## config.mk

```make
export PLATFORM = asap7
export DESIGN_NAME = semamem_client_flat
export DESIGN_NICKNAME = d
export VERILOG_FILES = /design/src/rtl/semamem_client_if.sv /design/src/rtl/semamem_client.sv /design/src/flat_wrapper.sv
export SDC_FILE = /design/constraint.sdc
export NUM_CORES = 1
export LEC_CHECK = 0
export ABC_AREA = 1
export BUFFER_PORTS_ARGS = -buffer_cell BUFx2_ASAP7_75t_R
export CORE_UTILIZATION = 62
export CORNER = BC
export DETAILED_ROUTE_END_ITERATION = 6
export GPL_TIMING_DRIVEN = 0
export PLACE_DENSITY = 0.91
export SYNTH_ARGS = -nofsm -noshare
export SYNTH_HDL_FRONTEND = slang
export SYNTH_SLANG_ARGS = --single-unit
```

## constraint.sdc

```tcl
# times in ps, capacitances in fF
create_clock -name clk_i -period 340 [get_ports clk_i]
set_input_delay 68 -clock clk_i [delete_from_list [all_inputs] [get_ports clk_i]]
set_output_delay 68 -clock clk_i [all_outputs]
set_load 0.5 [all_outputs]
```

## src/rtl/semamem_client_if.sv

```systemverilog
// Semaphore memory bus: initiator drives the strobe, address and write data;
// the responder returns a single-cycle ack with read data.
interface semamem_client_if;
    logic        cs_o;
    logic        cyc_o;
    logic        stb_o;
    logic        we_o;
    logic [12:0] adr_o;
    logic [7:0]  dat_o;
    logic        ack_i;
    logic [7:0]  dat_i;

    modport master (
        output cs_o, cyc_o, stb_o, we_o, adr_o, dat_o,
        input  ack_i, dat_i
    );

    modport slave (
        input  cs_o, cyc_o, stb_o, we_o, adr_o, dat_o,
        output ack_i, dat_i
    );
endinterface

```

## src/rtl/semamem_client.sv

```systemverilog
// Command-to-bus initiator for the semaphore memory: acquire with retry/backoff,
// release, peek and set, with a guaranteed strobe-low cycle between accesses.
module semamem_client #(
    parameter int unsigned MAX_TRIES = 16,
    parameter int unsigned BACKOFF   = 8,
    parameter int unsigned BUS_TO    = 64
) (
    input  logic                    clk_i,
    input  logic                    rst_i,
    input  logic                    req_i,
    input  logic [1:0]              op_i,
    input  logic [7:0]              sem_i,
    input  logic [3:0]              amt_i,
    input  logic [7:0]              val_i,
    output logic                    busy_o,
    output logic                    done_o,
    output logic                    ok_o,
    output logic                    err_o,
    output logic [7:0]              val_o,
    semamem_client_if.master        bus
);

    typedef enum logic [1:0] {StIdle, StBus, StGap, StBackoff} state_e;

    localparam logic [1:0] OpAcquire = 2'b00;
    localparam logic [1:0] OpRelease = 2'b01;
    localparam logic [1:0] OpPeek    = 2'b10;
    localparam logic [1:0] OpSet     = 2'b11;

    localparam logic [9:0] BusToLast   = 10'(BUS_TO - 1);
    localparam logic [7:0] BackoffLast = 8'(BACKOFF - 1);
    localparam logic [7:0] MaxTriesW   = 8'(MAX_TRIES);

    state_e      state_q, state_d;
    logic [1:0]  op_q, op_d;
    logic [7:0]  try_q, try_d;
    logic [9:0]  to_q, to_d;
    logic [7:0]  bo_q, bo_d;
    logic        busy_q, busy_d;
    logic        done_q, done_d;
    logic        ok_q, ok_d;
    logic        err_q, err_d;
    logic [7:0]  val_q, val_d;
    logic        stb_q, stb_d;
    logic        we_q, we_d;
    logic [12:0] adr_q, adr_d;
    logic [7:0]  dat_q, dat_d;

    always_comb begin
        state_d = state_q;
        op_d    = op_q;
        try_d   = try_q;
        to_d    = to_q;
        bo_d    = bo_q;
        busy_d  = busy_q;
        done_d  = 1'b0;
        ok_d    = 1'b0;
        err_d   = 1'b0;
        val_d   = val_q;
        stb_d   = stb_q;
        we_d    = we_q;
        adr_d   = adr_q;
        dat_d   = dat_q;

        unique case (state_q)
            StIdle: begin
                if (req_i) begin
                    op_d    = op_i;
                    busy_d  = 1'b1;
                    stb_d   = 1'b1;
                    to_d    = '0;
                    try_d   = 8'd1;
                    state_d = StBus;
                    unique case (op_i)
                        OpAcquire: begin
                            adr_d = {1'b0, sem_i, 4'h1};
                            we_d  = 1'b0;
                            dat_d = '0;
                        end
                        OpRelease: begin
                            adr_d = {1'b0, sem_i, amt_i};
                            we_d  = 1'b1;
                            dat_d = '0;
                        end
                        OpPeek: begin
                            adr_d = {1'b1, sem_i, 4'h0};
                            we_d  = 1'b0;
                            dat_d = '0;
                        end
                        OpSet: begin
                            adr_d = {1'b1, sem_i, 4'h0};
                            we_d  = 1'b1;
                            dat_d = val_i;
                        end
                    endcase
                end
            end

            StBus: begin
                if (bus.ack_i) begin
                    if (!we_q) begin
                        val_d = bus.dat_i;
                    end
                    stb_d   = 1'b0;
                    state_d = StGap;
                end else if (to_q == BusToLast) begin
                    stb_d   = 1'b0;
                    busy_d  = 1'b0;
                    done_d  = 1'b1;
                    err_d   = 1'b1;
                    state_d = StIdle;
                end else begin
                    to_d = to_q + 10'd1;
                end
            end

            StGap: begin
                // A zero read on acquire means the responder saturated: nothing was taken.
                if (op_q == OpAcquire && val_q == 8'd0) begin
                    if (MAX_TRIES != 0 && try_q == MaxTriesW) begin
                        busy_d  = 1'b0;
                        done_d  = 1'b1;
                        state_d = StIdle;
                    end else begin
                        try_d   = try_q + 8'd1;
                        bo_d    = '0;
                        state_d = StBackoff;
                    end
                end else begin
                    busy_d  = 1'b0;
                    done_d  = 1'b1;
                    ok_d    = 1'b1;
                    state_d = StIdle;
                end
            end

            StBackoff: begin
                if (bo_q == BackoffLast) begin
                    stb_d   = 1'b1;
                    to_d    = '0;
                    state_d = StBus;
                end else begin
                    bo_d = bo_q + 8'd1;
                end
            end

            default: state_d = StIdle;
        endcase
    end

    always_ff @(posedge clk_i) begin
        if (rst_i) begin
            state_q <= StIdle;
            op_q    <= '0;
            try_q   <= '0;
            to_q    <= '0;
            bo_q    <= '0;
            busy_q  <= 1'b0;
            done_q  <= 1'b0;
            ok_q    <= 1'b0;
            err_q   <= 1'b0;
            val_q   <= '0;
            stb_q   <= 1'b0;
            we_q    <= 1'b0;
            adr_q   <= '0;
            dat_q   <= '0;
        end else begin
            state_q <= state_d;
            op_q    <= op_d;
            try_q   <= try_d;
            to_q    <= to_d;
            bo_q    <= bo_d;
            busy_q  <= busy_d;
            done_q  <= done_d;
            ok_q    <= ok_d;
            err_q   <= err_d;
            val_q   <= val_d;
            stb_q   <= stb_d;
            we_q    <= we_d;
            adr_q   <= adr_d;
            dat_q   <= dat_d;
        end
    end

    assign busy_o    = busy_q;
    assign done_o    = done_q;
    assign ok_o      = ok_q;
    assign err_o     = err_q;
    assign val_o     = val_q;
    assign bus.cs_o  = stb_q;
    assign bus.cyc_o = stb_q;
    assign bus.stb_o = stb_q;
    assign bus.we_o  = we_q;
    assign bus.adr_o = adr_q;
    assign bus.dat_o = dat_q;

endmodule

```

## src/flat_wrapper.sv

```systemverilog
// flat-port wrapper written by rule: the top's interface ports become plain ports
module semamem_client_flat 
#(
    parameter int unsigned MAX_TRIES = 16,
    parameter int unsigned BACKOFF   = 8,
    parameter int unsigned BUS_TO    = 64
)
  (clk_i, rst_i, req_i, op_i, sem_i, amt_i, val_i, busy_o, done_o, ok_o, err_o, val_o, bus_cs_o, bus_cyc_o, bus_stb_o, bus_we_o, bus_adr_o, bus_dat_o, bus_ack_i, bus_dat_i);
  semamem_client_if bus_i ();
  input  logic clk_i;
  input  logic rst_i;
  input  logic req_i;
  input  logic [1:0] op_i;
  input  logic [7:0] sem_i;
  input  logic [3:0] amt_i;
  input  logic [7:0] val_i;
  output logic busy_o;
  output logic done_o;
  output logic ok_o;
  output logic err_o;
  output logic [7:0] val_o;
  output wire logic [$bits(bus_i.cs_o)-1:0] bus_cs_o;
  output wire logic [$bits(bus_i.cyc_o)-1:0] bus_cyc_o;
  output wire logic [$bits(bus_i.stb_o)-1:0] bus_stb_o;
  output wire logic [$bits(bus_i.we_o)-1:0] bus_we_o;
  output wire logic [$bits(bus_i.adr_o)-1:0] bus_adr_o;
  output wire logic [$bits(bus_i.dat_o)-1:0] bus_dat_o;
  input wire logic [$bits(bus_i.ack_i)-1:0] bus_ack_i;
  input wire logic [$bits(bus_i.dat_i)-1:0] bus_dat_i;
  assign bus_cs_o = bus_i.cs_o;
  assign bus_cyc_o = bus_i.cyc_o;
  assign bus_stb_o = bus_i.stb_o;
  assign bus_we_o = bus_i.we_o;
  assign bus_adr_o = bus_i.adr_o;
  assign bus_dat_o = bus_i.dat_o;
  assign bus_i.ack_i = bus_ack_i;
  assign bus_i.dat_i = bus_dat_i;
  semamem_client #(.MAX_TRIES(MAX_TRIES), .BACKOFF(BACKOFF), .BUS_TO(BUS_TO)) u_core (.clk_i(clk_i), .rst_i(rst_i), .req_i(req_i), .op_i(op_i), .sem_i(sem_i), .amt_i(amt_i), .val_i(val_i), .busy_o(busy_o), .done_o(done_o), .ok_o(ok_o), .err_o(err_o), .val_o(val_o), .bus(bus_i));
endmodule
```

==> impl_metrics.json, run 1 <==
{
  "die_y_um": 11.4,
  "synth.avg_cell_area_um2": 0.120,
  "critical_path.cell_chain": "NOR2x2, OAI21x1, NAND2x2, NOR2x2, NAND2x1, AOI21x1",
  "drtAntennaViolNets": 0,
  "netlist_area_um2": 54.3,
  "floorplan.core_area_um2": 85.3,
  "yosysWarnings": 1,
  "cts_inserted_buffers": 9,
  "hold_viol_final": 0,
  "clock-skew-final_ps": 4.80,
  "max_capacitance_violation_count": 0,
  "p_leak_uw": 0.0381,
  "synthDominantCellAreaShare": 0.338,
  "placement.io_buffers": 69,
  "grt_pass1_wl_um": 1690,
  "timing_worst_setup_path_type": "register to register",
  "cts_tree": "built",
  "htree_num_levels": 3,
  "grt_overflow": 0,
  "outcome": "finished clean",
  "r2r_slack_ps": 119,
  "ir_drop_worst_vdd_mv": 2.99,
  "post_route_cells_drive_above_1_share": 0.321,
  "synth_cells": 454,
  "yosys_register_bits": 63,
  "hpwl_um": 785,
  "post_cts_resize_count": 0,
  "drt_drc_violations_left": 0,
  "worst_path_arrival_ps": 264,
  "maxUsedRoutingLayer": "M5",
  "cts_hold_repair.buffers": 0,
  "detailroute.wirelength.m3_um": 502,
  "timing.final.setup_violations": 0,
  "max_stage_delay_ps": 61,
  "boundaryPins": 71,
  "grt_start_max_net_pins": 12,
  "area_delta_synth_final_pct": 15.5,
  "power_density_mw_per_mm2": 10200,
  "insertion_delay_ps": 47,
  "path_common_cell": "NOR2x2_ASAP7_75t_R",
  "clkSinkCount": 63,
  "antenna_cells": 0,
  "max_freq_ghz": 4.53,
  "gp_congestion": 0.553,
  "tns_ps": 0,
  "finalWirelength_um": 991,
  "hold_path.class": "primary input to register",
  "worst_ep_required_time_ps": 383,
  "routed_wl_per_cell_um": 1.63,
  "yosysSeqAreaShare": 0.338,
  "critPathSlowestCell": "DFFHQNx1_ASAP7_75t_R",
  "clkSlewWorstSetupHoldPaths_ps": 28,
  "initial_utilization": 0.637,
  "wire_length_on_m4_um": 90,
  "final_core_util": 0.735,
  "wirelength_m2_um": 356,
  "slew_headroom": 0.768,
  "clock_tree.root_cell": "BUFx2_ASAP7_75t_R",
  "setup_repair_after_global_routing_missed_its_margin": "false",
  "timing.final.crit_share": 0.649,
  "path_max_fanout": 9,
  "multi_input_comb_area_um2": 30.6,
  "postSynthNetCount": 488,
  "synth_cell_type_count": 26,
  "std_cell_rows": 34,
  "finish.net_count": 568,
  "globalRouteTotalUtil": 0.101,
  "setup.worst_path.end_class": "register",
  "num-fill-cells": 414,
  "die_area_um2": 129,
  "synth_top_flop_cell": "DFFHQNx1_ASAP7_75t_R",
  "final_min_period_ps": 221,
  "routed-via-count": 3949,
  "first_global_vias": 3889,
  "drtPass1Iterations": 4,
  "cp-start-kind": "register",
  "detailedRoute.firstIterationViolations": 62,
  "async_reset_ff_frac": 0,
  "synth.area.top_cells": "DFFHQNx1_ASAP7_75t_R 34%, AOI21x1_ASAP7_75t_R 8.6%, NAND2x1_ASAP7_75t_R 8.5%, NOR2x1_ASAP7_75t_R 6.9%, INVx1_ASAP7_75t_R 6.8%",
  "route.detailed.vias_per_inst": 6.51,
  "timing.final.max_slew_violations": 0,
  "final-seq-area_um2": 18.4,
  "die_width_um": 11.4,
  "worst_slew_pin_slew_ps": 74.1,
  "yosys.area.top_type": "DFFHQNx1_ASAP7_75t_R",
  "cts.path.max_buffers": 2,
  "post-cts-setup-buffer-count": 0
}
cells by family after synthesis:
logic type,Yosys count,share of synthesized area
compound gates,112,0.225
xor+xnor,8,0.0236
buf+inv,106,0.0977
flops,63,0.338
simple gates,165,0.315
critical path: cells and delay by family, from the launching register on:
kind	cells	cell delay, ps
simple gates	4	111
compound gates	2	38
flops	1	61
flip-flops by register name, indices dropped and copies added (netlist names), 2 cells and up:
name              flops
u_core.bo_q           8
u_core.state_q        2
u_core.bus.dat_o      8
u_core.to_q          10
u_core.val_o          8
u_core.bus.adr_o     13
u_core.try_q          8
placed cells by master (no fill, tap or decap), types with 4 or more instances in the layout:
cell	n
OAI21x1_ASAP7_75t_R	18
OR4x1_ASAP7_75t_R	8
OA211x2_ASAP7_75t_R	9
AND4x1_ASAP7_75t_R	8
AO21x1_ASAP7_75t_R	16
OA21x2_ASAP7_75t_R	25
NOR2x2_ASAP7_75t_R	6
NAND3x1_ASAP7_75t_R	16
NOR2x1_ASAP7_75t_R	43
NAND2x1_ASAP7_75t_R	53
AND3x1_ASAP7_75t_R	9
XOR2x2_ASAP7_75t_R	8
AND2x2_ASAP7_75t_R	11
DFFHQNx1_ASAP7_75t_R	63
BUFx2_ASAP7_75t_R	97
AOI21x1_ASAP7_75t_R	40
NOR3x1_ASAP7_75t_R	4
AO32x1_ASAP7_75t_R	4
NAND2x2_ASAP7_75t_R	4
INVx1_ASAP7_75t_R	84
metrics by stage:
step / setup WS, ps / instance area [µm²] / power, µW / hold WS [ps] / cells
after CTS: 122 / 62.7 / 641 / 33.4 / 607
after global routing: 111 / 62.7 / 655 / 32.2 / 607
after detailed placement: 119 / 61.3 / 470 / 36.2 / 591
after global placement: 119 / 61.3 / 467 / 36.1 / 591
after floorplan: 141 / 54.3 / 434 / 35.1 / 454
final: 119 / 62.7 / 640 / 33.7 / 607
cell usage after synthesis, types with 3 or more instances:
master	number
AND2x2_ASAP7_75t_R	11
AND3x1_ASAP7_75t_R	9
AND4x1_ASAP7_75t_R	8
AO21x1_ASAP7_75t_R	16
AO32x1_ASAP7_75t_R	4
AOI21x1_ASAP7_75t_R	40
BUFx2_ASAP7_75t_R	17
DFFHQNx1_ASAP7_75t_R	63
INVx1_ASAP7_75t_R	84
INVx2_ASAP7_75t_R	3
NAND2x1_ASAP7_75t_R	53
NAND2x2_ASAP7_75t_R	4
NAND3x1_ASAP7_75t_R	16
NOR2x1_ASAP7_75t_R	43
NOR2x2_ASAP7_75t_R	6
NOR3x1_ASAP7_75t_R	4
OA211x2_ASAP7_75t_R	9
OA21x2_ASAP7_75t_R	25
OAI21x1_ASAP7_75t_R	18
OR4x1_ASAP7_75t_R	8
XOR2x2_ASAP7_75t_R	8
report_power, final:
part	switching [µW]	internal, µW
Clock	110	70.4
Combinational	89.0	60.7
Sequential	10.4	299
final cells by class:
class	count	share of cell area
plain buffers	18	0.0221
flip-flops and latches	63	0.293
multi-input cells	285	0.488
clock inverters	4	0.00558
well taps	68	0.0316
clock buffers	12	0.0165
inverters	88	0.0625
repair buffers	69	0.0802
routing by layer:
layer  GRT usage  vias up
M6             0        0
M2         0.213     2063
M3         0.215      220
M1             -     1609
M7             0        -
M5        0.0348        0
M4        0.0284       57
worst paths after layout:
check,from,cells after the start,to
min,sem_i[5],2,u_core.bus.adr_o[9]
max reg2reg,u_core.state_q[0],6,u_core.to_q[7]
min reg2reg,u_core.bus.cs_o,1,u_core.bus.cs_o
max,u_core.state_q[0],6,u_core.to_q[7]
(Power assumes the default switching activity.)
==> run 2: changes to the inputs <==
--- a/config.mk
+++ b/config.mk
@@ -7,11 +7,11 @@
 export LEC_CHECK = 0
 export ABC_AREA = 1
 export BUFFER_PORTS_ARGS = -buffer_cell BUFx2_ASAP7_75t_R
-export CORE_UTILIZATION = 62
+export CORE_UTILIZATION = 57
 export CORNER = BC
 export DETAILED_ROUTE_END_ITERATION = 6
 export GPL_TIMING_DRIVEN = 0
-export PLACE_DENSITY = 0.91
+export PLACE_DENSITY = 0.85
 export SYNTH_ARGS = -nofsm -noshare
 export SYNTH_HDL_FRONTEND = slang
 export SYNTH_SLANG_ARGS = --single-unit
==> constraint.sdc (replaced) <==
# times in ps, capacitances in fF
create_clock -name clk_i -period 210 [get_ports clk_i]
set_input_delay 42 -clock clk_i [delete_from_list [all_inputs] [get_ports clk_i]]
set_output_delay 42 -clock clk_i [all_outputs]
set_load 0.5 [all_outputs]
==> run 2 against run 1 <==
Critical path type unchanged. Total power grew 71%. Largest power group unchanged. Cell area grew 1.9%. Highest routed layer unchanged. Register-to-register slack lost 110 ps. Critical path depth grew 1. Routed wire length grew 1.9%. Critical endpoint is now u_core.try_q[1]. Combinational power grew 64%. Worst hold slack lost 29 ps.
==> impl_metrics.json, run 2 (synthesis gave the netlist of run 1 again) <==
{
  "outcome": "finished clean",
  "cpLargestDelayFamily": "compound AO/OA/AOI/OAI gates",
  "post_route_cells_drive_above_1_share": 0.333,
  "fin_hold_ws_ps": 4.51,
  "finish.net_count": 572,
  "area_delta_synth_final_pct": 17.7,
  "clock-skew-final_ps": 4.56,
  "cts_hold_repair.buffers": 0,
  "max_stage_delay_ps": 59,
  "timing_worst_setup_path_type": "register to register",
  "final_min_period_ps": 200,
  "setup_repair_after_global_routing_missed_its_margin": "false",
  "worstHoldPathCells": 2,
  "worst_path_arrival_ps": 236,
  "routed_wl_per_cell_um": 1.65,
  "drtAntennaViolNets": 0,
  "power.total_uw": 1100,
  "setup.worst_path.end_class": "register",
  "clkSinkCount": 63,
  "num-fill-cells": 468,
  "cp-start-kind": "register",
  "max_capacitance_violation_count": 0,
  "max_freq_ghz": 4.99,
  "combined_buffer_and_inverter_count_along_the_critical_path": 2,
  "r2r-end": "u_core.try_q[1]",
  "worst_slew_pin_slew_ps": 58.7,
  "r2r_slack_ps": 10,
  "timing.final.max_slew_violations": 0,
  "grt_pass1_wl_um": 1700,
  "placement.io_buffers": 69,
  "final-seq-area_um2": 18.4,
  "globalRouteTotalUtil": 0.0934,
  "timing.final.setup_violations": 0,
  "die_width_um": 11.8,
  "r2r-start": "u_core.state_q[1]",
  "power_density_mw_per_mm2": 17100,
  "floorplan.core_area_um2": 91.9,
  "slew_headroom": 0.817,
  "critical_path_depth": 7,
  "drtPass1Iterations": 4,
  "routed-via-count": 4002,
  "critical_path.cell_chain": "INVx3, NAND2x1, AOI21x1, INVx1, OAI21x1, NAND2x1, AOI21x1",
  "reg2reg_depth": 7,
  "initial_utilization": 0.591,
  "die_area_um2": 138,
  "grt_start_max_net_pins": 14,
  "hpwl_um": 773,
  "hold_viol_final": 0,
  "timing.final.crit_share": 0.955,
  "worstSetupStartpoint": "u_core.state_q[1]",
  "finalWirelength_um": 1010,
  "worst_ep_required_time_ps": 245,
  "setup.worst_path.end": "u_core.try_q[1]",
  "cts.path.max_buffers": 2,
  "multi_input_comb_area_um2": 30.7,
  "cts_tree": "built",
  "critPathSlowestCell": "DFFHQNx2_ASAP7_75t_R",
  "route.detailed.vias_per_inst": 6.53,
  "first_global_vias": 3953,
  "gp_congestion": 0.554,
  "mostFrequentLayoutCell": "BUFx2_ASAP7_75t_R",
  "hold_path.class": "primary input to register",
  "layout_common_cells": "95 x BUFx2_ASAP7_75t_R, 84 x INVx1_ASAP7_75t_R, 60 x DFFHQNx1_ASAP7_75t_R, 52 x NAND2x1_ASAP7_75t_R, 43 x NOR2x1_ASAP7_75t_R",
  "drt_drc_violations_left": 0,
  "insertion_delay_ps": 48,
  "path_max_fanout": 7,
  "std_cell_rows": 35,
  "ir_drop_worst_vdd_mv": 5.80,
  "tns_ps": 0,
  "clkSlewWorstSetupHoldPaths_ps": 31,
  "grt_overflow": 0,
  "cts_inserted_buffers": 9,
  "clock_tree.root_cell": "BUFx2_ASAP7_75t_R",
  "antenna_cells": 0,
  "p_leak_uw": 0.0390,
  "detailedRoute.firstIterationViolations": 64,
  "htree_num_levels": 3,
  "largest_register_ffs": 13,
  "boundaryPins": 71,
  "die_y_um": 11.8
}
## run 2: cell types whose count changed in the layout (fill, tap and decap cells not counted), moves of 2 or more
cell	change
BUFx2_ASAP7_75t_R	-2
DFFHQNx1_ASAP7_75t_R	-3
CKINVDCx5p33_ASAP7_75t_R	+2
BUFx3_ASAP7_75t_R	+4
DFFHQNx2_ASAP7_75t_R	+3
## run 2: layer usage
metal	track usage	vias up	wire, µm
M7	0	-	0
M6	0	0	0
M5	0.0357	0	44
M4	0.0316	54	83
M3	0.191	203	498
M2	0.198	2128	383
M1	-	1617	-
## run 2: cell type report
type / instances / area share
buffer: 18 / 0.0217
clock buffer: 10 / 0.0171
clock inverter: 6 / 0.0155
inverter: 88 / 0.0614
multi-input combinational: 285 / 0.480
sequential: 63 / 0.288
tap: 70 / 0.0319
timing repair buffer: 73 / 0.0842
## run 2: where the power goes
group / internal (µW) / switching (µW) / leakage (µW)
Combinational: 99.5 / 146 / 0.0273
Sequential: 485 / 16.6 / 0.0104
Clock: 144 / 204 / 0.00130
## run 2: worst min path at each step
stage          slack [ps]                   end       startpoint
2_1_floorplan          35       u_core.bus.cs_o  u_core.bus.cs_o
3_3_place_gp           36       u_core.bus.cs_o  u_core.bus.cs_o
3_5_place_dp           36       u_core.bus.cs_o  u_core.bus.cs_o
4_1_cts                 5  u_core.bus.adr_o[10]         sem_i[6]
5_1_grt               0.9  u_core.bus.adr_o[11]         sem_i[7]
6_report                5  u_core.bus.adr_o[10]         sem_i[6]
## run 2: through the flow
| stage | setup WS (ps) | cell area, µm² | cells | util |
|---|---|---|---|---|
| after floorplan | 10.5 | 54.3 | 454 | - |
| after global placement | -7.46 | 61.4 | 593 | 0.668 |
| after detailed placement | -7.70 | 61.4 | 593 | 0.668 |
| after CTS | 2.72 | 63.6 | 610 | 0.692 |
| after global routing | 4.05 | 63.9 | 613 | 0.696 |
| final | 9.51 | 63.9 | 613 | 0.696 |
## run 2: repair_timing
item | CTS | global route
gates resized for setup | 3 | 1
hold endpoints to repair | 0 | 0
cloned | 0 | 0
pin swaps | 1 | 1
setup buffers | 1 | 3
setup endpoints to repair | 10 | 9
==> run 3: changes to the inputs <==
--- a/config.mk
+++ b/config.mk
@@ -7,11 +7,13 @@
 export LEC_CHECK = 0
 export ABC_AREA = 1
 export BUFFER_PORTS_ARGS = -buffer_cell BUFx2_ASAP7_75t_R
-export CORE_UTILIZATION = 57
+export CELL_PAD_IN_SITES_DETAIL_PLACEMENT = 0
+export CELL_PAD_IN_SITES_GLOBAL_PLACEMENT = 1
+export CORE_UTILIZATION = 25
 export CORNER = BC
 export DETAILED_ROUTE_END_ITERATION = 6
 export GPL_TIMING_DRIVEN = 0
-export PLACE_DENSITY = 0.85
+export PLACE_DENSITY = 0.55
 export SYNTH_ARGS = -nofsm -noshare
 export SYNTH_HDL_FRONTEND = slang
 export SYNTH_SLANG_ARGS = --single-unit
==> constraint.sdc (replaced) <==
# times in ps, capacitances in fF
create_clock -name clk_i -period 210 [get_ports clk_i]
set_input_delay 42 -clock clk_i [delete_from_list [all_inputs] [get_ports clk_i]]
set_output_delay 42 -clock clk_i [all_outputs]
set_load 5 [all_outputs]
==> run 3 against run 2 <==
Die area increased by 100%. Sequential cell count unchanged. Sequential share of layout area decreased by 0.57 points. Cell count rose by 6.0%. Non-clock buffer count is the same. Routed wire length grew 16%. Via count is 4.2% lower. Clock skew is 1.4 ps lower. Clock power rose by 25%. Cell area rose by 1.9%. Combinational power grew 16%. Critical path type unchanged. Highest routed layer unchanged.
==> impl_metrics.json, run 3 (synthesis gave the netlist of run 1 again) <==
{
  "std_cell_rows": 54,
  "power_density_mw_per_mm2": 18800,
  "critPathSlowestCell": "DFFHQNx1_ASAP7_75t_R",
  "cts_tree": "built",
  "routed-via-count": 3834,
  "antenna_cells": 0,
  "grt_pass1_wl_um": 1910,
  "ir_drop_worst_vdd_mv": 4.86,
  "critical_path.cell_chain": "NOR2x2, NAND3x1, OAI21x1, BUFx2, AO21x1, AOI21x1",
  "power_switching_share": 0.304,
  "clkSlewWorstSetupHoldPaths_ps": 16,
  "placement.io_buffers": 69,
  "worstSetupStartpoint": "u_core.bo_q[0]",
  "reg2reg_depth": 6,
  "mostFrequentLayoutCell": "BUFx2_ASAP7_75t_R",
  "globalRouteTotalUtil": 0.0535,
  "setup.worst_path.end": "u_core.bo_q[0]",
  "p_leak_uw": 0.0396,
  "max_capacitance_violation_count": 0,
  "hpwl_um": 916,
  "die_width_um": 16.7,
  "outcome": "finished clean",
  "timing_worst_setup_path_type": "register to register",
  "clkSinkCount": 63,
  "slew_headroom": 0.805,
  "post_route_cells_drive_above_1_share": 0.332,
  "max_stage_delay_ps": 56,
  "die_area_um2": 280,
  "layout_common_cells": "86 x BUFx2_ASAP7_75t_R, 84 x INVx1_ASAP7_75t_R, 61 x DFFHQNx1_ASAP7_75t_R, 51 x NAND2x1_ASAP7_75t_R, 43 x NOR2x1_ASAP7_75t_R",
  "timing.final.max_slew_violations": 0,
  "cpLargestDelayFamily": "compound AO/OA/AOI/OAI gates",
  "detailedRoute.firstIterationViolations": 57,
  "worst_ep_required_time_ps": 249,
  "routed_wl_per_cell_um": 1.81,
  "combined_buffer_and_inverter_count_along_the_critical_path": 1,
  "floorplan.core_area_um2": 214,
  "finish.net_count": 572,
  "setup.worst_path.end_class": "register",
  "final_min_period_ps": 199,
  "drtAntennaViolNets": 0,
  "first_global_vias": 3893,
  "hold_path.class": "primary input to register",
  "timing.final.setup_violations": 0,
  "worst_path_arrival_ps": 238,
  "insertion_delay_ps": 47,
  "die_y_um": 16.7,
  "worst_slew_pin_slew_ps": 62.3,
  "initial_utilization": 0.254,
  "clock-skew-final_ps": 3.17,
  "power.share.clock": 0.355,
  "comb_power_share": 0.233,
  "finalWirelength_um": 1170,
  "dp_cells": 631,
  "r2r_slack_ps": 11,
  "hold_viol_final": 0,
  "post_layout_nonfiller_instances": 650,
  "clock_tree.root_cell": "BUFx4_ASAP7_75t_R",
  "pwr-share-seq": 0.412,
  "cts_inserted_buffers": 9,
  "power.switching_uw": 372,
  "setup_repair_after_global_routing_missed_its_margin": "false",
  "critical_path_depth": 6,
  "fin_hold_ws_ps": 9.14,
  "gp_congestion": 0.529,
  "cp-start-kind": "register",
  "drt_drc_violations_left": 0,
  "route.detailed.vias_per_inst": 5.90,
  "boundaryPins": 71,
  "r2r-start": "u_core.bo_q[0]",
  "largest_register_ffs": 13,
  "area_delta_synth_final_pct": 20.0,
  "intPower_uw": 851,
  "drtPass1Iterations": 4,
  "cts.path.max_buffers": 2,
  "timing.final.crit_share": 0.948,
  "grt_overflow": 0,
  "r2r-end": "u_core.bo_q[0]",
  "max_freq_ghz": 5.02,
  "htree_num_levels": 3,
  "path_max_fanout": 10,
  "grt_start_max_net_pins": 11
}
==> run 3: cell types whose count changed in the layout (fill, tap and decap cells not counted), sizes merged <==
cell	delta
INV	-4
BUF	+5
CKINVDC	-2
==> run 3: through the flow <==
stage,util,cell area [µm²],TNS [ps],total power [µW],setup WS [ps]
floorplan,-,54.3,0,737,10.5
CTS,0.302,64.8,0,1230,0.321
detailed placement,0.292,62.5,-102,803,-13.2
global route,0.304,65.2,0,1260,1.23
global placement,0.292,62.5,-97.2,803,-13.0
finish,0.304,65.2,0,1220,10.8
==> run 3: layout make-up <==
cell class | count | area (µm²)
multi-input combinational | 285 | 30.7
timing repair buffer | 73 | 5.38
tap | 108 | 3.15
sequential | 63 | 18.4
fill | 1045 | 149
clock buffer | 15 | 2.17
inverter | 88 | 3.92
buffer | 18 | 1.39
==> run 3: layer usage <==
metal | global-route usage | vias to the layer above | routed length (µm)
M6 | 0 | 0 | 0
M4 | 0.0275 | 34 | 105
M5 | 0.0183 | 0 | 33
M1 | - | 1616 | -
M3 | 0.0999 | 139 | 537
M2 | 0.117 | 2045 | 498
M7 | 0 | - | 0
==> run 3: power by group through the flow <==
stage	Clock [µW]	Sequential, µW	Combinational, µW
2_1_floorplan	0	517	220
3_3_place_gp	0	519	285
3_5_place_dp	0	519	284
4_1_cts	443	503	287
5_1_grt	457	504	300
6_report	435	503	285
==> run 3: worst min-delay path by stage <==
stage | startpoint | endpoint | cells after the start
6_report | sem_i[5] | u_core.bus.adr_o[9] | 2
3_5_place_dp | u_core.bus.cs_o | u_core.bus.cs_o | 1
3_3_place_gp | u_core.bus.cs_o | u_core.bus.cs_o | 1
4_1_cts | sem_i[2] | u_core.bus.adr_o[6] | 2
2_1_floorplan | u_core.bus.cs_o | u_core.bus.cs_o | 1
5_1_grt | sem_i[2] | u_core.bus.adr_o[6] | 2
==> run 3: timing repair <==
item / 4_1_cts / 5_1_grt
hold buffers: 0 / 0
setup buffers: 1 / 3
cloned: 0 / 0
pin swaps: 2 / 0
gates resized for setup: 2 / 2
endpoints found under the setup margin: 11 / 11
